## src/rtl/prog_clkdiv_pkg.sv

```systemverilog
// Shared constants and helpers for the programmable clock divider.
// Holds the divisor clamp and the channel-index width calculation.
package prog_clkdiv_pkg;

    localparam int DIV_MIN = 2;

    // A divisor of 0 or 1 cannot form a period with both a low and a high phase.
    function automatic logic [31:0] clamp_div(input logic [31:0] d);
        return (d < 32'(DIV_MIN)) ? 32'(DIV_MIN) : d;
    endfunction

    function automatic int idx_w(input int n);
        return (n > 1) ? $clog2(n) : 1;
    endfunction

endpackage

```

## src/rtl/prog_clkdiv_chan.sv

```systemverilog
// One divider channel: counter, active and pending divisor, registered clk_out and tick.
// A pending divisor is applied only at a wrap, a sync, or while the channel is disabled.
module prog_clkdiv_chan #(
    parameter int CNT_W       = 16,
    parameter int DEFAULT_DIV = 2
) (
    input  logic             clk_in,
    input  logic             reset,
    input  logic             en,
    input  logic             sync,
    input  logic             wr,
    input  logic [CNT_W-1:0] wdata,
    output logic             busy,
    output logic             clk_out,
    output logic             tick
);

    logic [CNT_W-1:0] cnt;
    logic [CNT_W-1:0] div_act;
    logic [CNT_W-1:0] div_pend;
    logic [CNT_W-1:0] cnt_nxt;
    logic [CNT_W-1:0] half;
    logic [CNT_W-1:0] div_new;
    logic             wrap;
    logic             apply;

    always_comb begin
        wrap    = (cnt == div_act - CNT_W'(1));
        cnt_nxt = wrap ? '0 : cnt + CNT_W'(1);
        half    = div_act >> 1;
        apply   = !en || sync || wrap;
        // A write landing on an apply point bypasses the pending register.
        div_new = wr ? wdata : div_pend;
    end

    always_ff @(posedge clk_in or posedge reset) begin
        if (reset) begin
            cnt      <= '0;
            div_act  <= CNT_W'(DEFAULT_DIV);
            div_pend <= CNT_W'(DEFAULT_DIV);
            busy     <= 1'b0;
            clk_out  <= 1'b0;
            tick     <= 1'b0;
        end else begin
            if (!en || sync) begin
                cnt     <= '0;
                clk_out <= 1'b0;
                tick    <= 1'b0;
            end else begin
                cnt     <= cnt_nxt;
                clk_out <= (cnt_nxt >= half);
                tick    <= wrap;
            end

            if (apply) begin
                if (wr || busy)
                    div_act <= div_new;
                busy <= 1'b0;
            end else if (wr) begin
                div_pend <= wdata;
                busy     <= 1'b1;
            end
        end
    end

endmodule

```

## src/rtl/prog_clkdiv.sv

```systemverilog
// Multi-channel run-time programmable clock divider.
// Decodes divisor writes into per-channel strobes and fans sync out to every channel.
module prog_clkdiv
    import prog_clkdiv_pkg::*;
#(
    parameter int NUM_CH      = 4,
    parameter int CNT_W       = 16,
    parameter int DEFAULT_DIV = 2
) (
    input  logic                       clk_in,
    input  logic                       reset,
    input  logic [NUM_CH-1:0]          en,
    input  logic                       sync,
    input  logic                       div_wr,
    input  logic [idx_w(NUM_CH)-1:0]   div_ch,
    input  logic [CNT_W-1:0]           div_data,
    output logic [NUM_CH-1:0]          div_busy,
    output logic [NUM_CH-1:0]          clk_out,
    output logic [NUM_CH-1:0]          tick
);

    localparam int IDX_W = idx_w(NUM_CH);

    logic [CNT_W-1:0]  div_clamped;
    logic [NUM_CH-1:0] wr_sel;

    assign div_clamped = CNT_W'(clamp_div(32'(div_data)));

    // An index with no matching channel selects nothing, so the write is dropped.
    for (genvar i = 0; i < NUM_CH; i++) begin : g_ch
        assign wr_sel[i] = div_wr && (div_ch == IDX_W'(i));

        prog_clkdiv_chan #(
            .CNT_W       (CNT_W),
            .DEFAULT_DIV (DEFAULT_DIV)
        ) u_chan (
            .clk_in  (clk_in),
            .reset   (reset),
            .en      (en[i]),
            .sync    (sync),
            .wr      (wr_sel[i]),
            .wdata   (div_clamped),
            .busy    (div_busy[i]),
            .clk_out (clk_out[i]),
            .tick    (tick[i])
        );
    end

endmodule
```

## config.mk

```make
export PLATFORM = ihp-sg13g2
export DESIGN_NAME = prog_clkdiv
export DESIGN_NICKNAME = d
export VERILOG_FILES = /design/src/rtl/prog_clkdiv_pkg.sv /design/src/rtl/prog_clkdiv_chan.sv /design/src/rtl/prog_clkdiv.sv
export SDC_FILE = /design/constraint.sdc
export NUM_CORES = 1
export LEC_CHECK = 0
export BUFFER_PORTS_ARGS = -buffer_cell sg13g2_buf_1
export CORE_MARGIN = 22
export CORE_UTILIZATION = 43
export DETAILED_ROUTE_END_ITERATION = 6
export PLACE_DENSITY_LB_ADDON = 0.2
export SLEW_MARGIN = 5
export SYNTH_ARGS = -nofsm -noshare
export SYNTH_HDL_FRONTEND = slang
export SYNTH_HIERARCHICAL = 1
export SYNTH_SLANG_ARGS = --single-unit
```

## constraint.sdc

```tcl
create_clock -name clk_in -period 3.4 [get_ports clk_in]
set_input_delay 0.34 -clock clk_in [delete_from_list [all_inputs] [get_ports clk_in]]
set_output_delay 0.34 -clock clk_in [all_outputs]
set_load 0.02 [all_outputs]
```

==> metrics.md <==
| Metric | Value |
|---|---|
| Design area | 27100 um^2 |
| Via density | between 6 and 7 |
| Crit path capture | g_ch[2].u_chan/div_pend[12] |
| WL Metal2 | between 20000 and 30000 um |
| Post-Syn Nets | ~1800 |
| Max Fanout on Critical Path | 8 |
| H-Tree Level Count | 2 |
| Register bit count reported by yosys | 204 |
| Routed WL | 50900 um |
| Worst R2R Path Depth | 11 |
| Leak | around 2200 nW |
| Max-Cap Viols | 0 |
| Fraction of the yosys area taken by sequential cells | 0.378 |
| Status | finished, final reports clean |
| Clock Root Buffer | buf_8 |
| Layout overhead on the synthesized area | 2.38% |
| Worst reg-to-reg setup slack | 1.02 ns |
| Die Ht | between 200 and 300 um |
| Via Count | about 12000 |
| R2r startpoint | g_ch[2].u_chan/div_act[1] |
| WL Metal3 | ~23000 um |
| Starting density of the core | 0.434 |
| Number of diodes | 0 |
| DR WL/cell | 28.1 um |
| Post-cts resize count | 0 |
| Share of post-route cells with drive strength above 1 | 0.0601 |
| TritonCTS buffer count | 31 |
| Final period utilization | 0.700 |
| CTS tree | done |
| Worst min path class | in2reg |
| Slew @ Worst Pin | 0.796 ns |
| Fin. Hold Viols | 0 |
| Clock Sinks | ~200 |
| Largest net degree at the start of global routing | 9 |
| Tap Count | 0 |
| Setup bufs post-CTS | 0 |
| Overall global routing resource usage | 0.0782 |
| DRT iter0 DRCs | between 600 and 700 |
| Core box area | 60900 um^2 |
| Pins Over Slew Limit | 0 |
| Maximum vdd drop | between 15000 and 20000 uV |
| Unrepaired setup endpoints after global routing | false |
| Critical Path Start Type | flop |
| IO buf count | 37 |
| Die Wd | between 200 and 300 um |
| Post-Syn Instances | roughly 1800 |
| Setup violations, final | 0 |
| Worst r2r dst | g_ch[2].u_chan/div_pend[12] |
| Worst-Skew Late Latency | slightly above 0.3 ns |
| Fmax | around 420 MHz |
| DIE AREA | between 80000 and 90000 um^2 |
| CP Capture Type | flop |
| # hold bufs at CTS | 0 |
| CTS Buffer Depth | 3 |
| Initial antenna violation count | 3 |
| Yosys warning total | 7 |
| Cell variety after synth | 34 |
| Normalized max-slew margin | 0.683 |
| CP arrival | roughly 2.6 ns |
| Post-synthesis cell area | between 20000 and 30000 um^2 |
| CP Launch Point | g_ch[2].u_chan/div_act[1] |
| Initial DRT Pass Iterations | 5 |
| Primary FF master, synth | dfrbpq_1 |
| Fin crit period | 2.38 ns |
| Max-fanout violation count | 0 |
| Vias in the first global route | between 10000 and 15000 |
| Worst path required time | around 3.6 ns |
| Metal4 wire length | roughly 1700 um |
| DRC | 0 |
| Core Util, Final | 0.445 |
| P per Cell Area | roughly 260 nW/um^2 |
| First-pass GRT wire length | 81300 um |
| ANT nets after route | 0 |
| Clock transition at path regs | about 0.030 ns |
| Worst clock skew | approximately 0.0092 ns |
| Layout Nets | about 1800 |
| HPWL after DPL | 38900 um |
| Mapped Avg Cell Area | between 10 and 15 um^2 |
| Grt total ovfl | 0 |
| I/O Pins | 38 |
| Fin Hold WS | roughly 0.28 ns |
| DP Area | approximately 26000 um^2 |
| Crit Path Class | reg2reg |
| Floorplan row count | 65 |
| Setup TNS | 0 ns |
| Final GP Congestion | approximately 0.46 |
==> layout make-up <==
class	instances	area [um^2]
fill	3730	33800
timing repair buffer	181	1310
sequential	204	9990
clock buffer	33	1390
multi-input combinational	1296	13800
clock inverter	1	10.9
inverter	98	533
==> layer usage <==
layer,global-route usage,vias to the layer above,share of wire
Metal4,0.00339,2,0.034
Metal2,0.189,5693,0.52
Metal5,0,-,0.00028
Metal3,0.127,262,0.45
Metal1,-,6397,-
==> sequential cells by signal (all words and copies together) (netlist names) <==
signal                count
g_ch.u_chan/clk_out       4
g_ch.u_chan/div_act      64
g_ch.u_chan/div_pend     64
g_ch.u_chan/busy          4
g_ch.u_chan/tick          4
g_ch.u_chan/cnt          64
==> critical path, stage by stage (launching register included) <==
cell and delay, ns:
dfrbpq_1 0.25, nor2b_1 0.21, nand3_1 0.23, or4_1 0.25, a22oi_1 0.09, and4_1 0.30, a21oi_2 0.14, buf_1 0.14
buf_1 0.17, nand2_2 0.08, buf_1 0.20, mux2_1 0.20
==> logic make-up (layout without fill, tap and decap cells) <==
| family | Yosys count | after routing | share of synthesized area |
|---|---|---|---|
| AOI/OAI and AO/OA | 388 | 388 | 0.154 |
| xor gates and xnor gates | 104 | 104 | 0.0571 |
| buffers and inverters | 282 | 313 | 0.0990 |
| DFF | 204 | 204 | 0.378 |
| muxes | 72 | 72 | 0.0494 |
| and+or+nand+nor | 732 | 732 | 0.262 |
==> power by group <==
| group | internal, mW | switching [mW] |
|---|---|---|
| registers | 3.68 | 0.264 |
| logic | 0.507 | 0.576 |
| clock network | 1.30 | 0.717 |
| total | 5.49 | 1.56 |
==> cell usage after synthesis, drive strengths merged (45+ instances only) <==
cell	n	area share
a21oi	68	0.024
a221oi	52	0.029
a22oi	80	0.033
and2	45	0.015
buf	184	0.079
dfrbpq	204	0.38
inv	98	0.020
mux2	72	0.049
nand2	149	0.048
nand2b	49	0.017
nand3	60	0.021
nor2	82	0.023
nor2b	120	0.041
nor3	75	0.026
nor4	47	0.027
o21ai	160	0.055
xnor2	52	0.029
xor2	52	0.029
==> metrics by stage <==
step	worst slack [ns]	total power, mW	instances
after floorplan	1.62	4.87	1782
after global placement	1.11	5.03	1779
after detailed placement	1.05	5.05	1779
after CTS	1.04	7.07	1813
after global routing	0.835	7.33	1813
final	1.02	7.05	1813
==> cell usage in the layout (no fill, tap or decap), drive strengths merged, types with 45 or more instances in the layout <==
cell	netlist	routed
nor4	47	47
a21oi	68	68
a22oi	80	80
nand2	149	149
and2	45	45
o21ai	160	160
nor3	75	75
dfrbpq	204	204
nand2b	49	49
buf	184	214
nor2b	120	120
nand3	60	60
inv	98	99
mux2	72	72
nor2	82	82
a221oi	52	52
xnor2	52	52
xor2	52	52
==> worst min path at each step <==
stage / startpoint / to / cells after the start
floorplan: g_ch[0].u_chan/div_pend[1] / g_ch[0].u_chan/div_pend[1] / 2
global placement: g_ch[0].u_chan/div_pend[1] / g_ch[0].u_chan/div_pend[1] / 2
CTS: en[1] / g_ch[1].u_chan/cnt[15] / 3
finish: en[1] / g_ch[1].u_chan/cnt[15] / 3
global route: en[1] / g_ch[1].u_chan/cnt[15] / 3
detailed placement: g_ch[2].u_chan/div_pend[1] / g_ch[2].u_chan/div_pend[1] / 2
No activity file was read; power rests on OpenSTA's default activity.
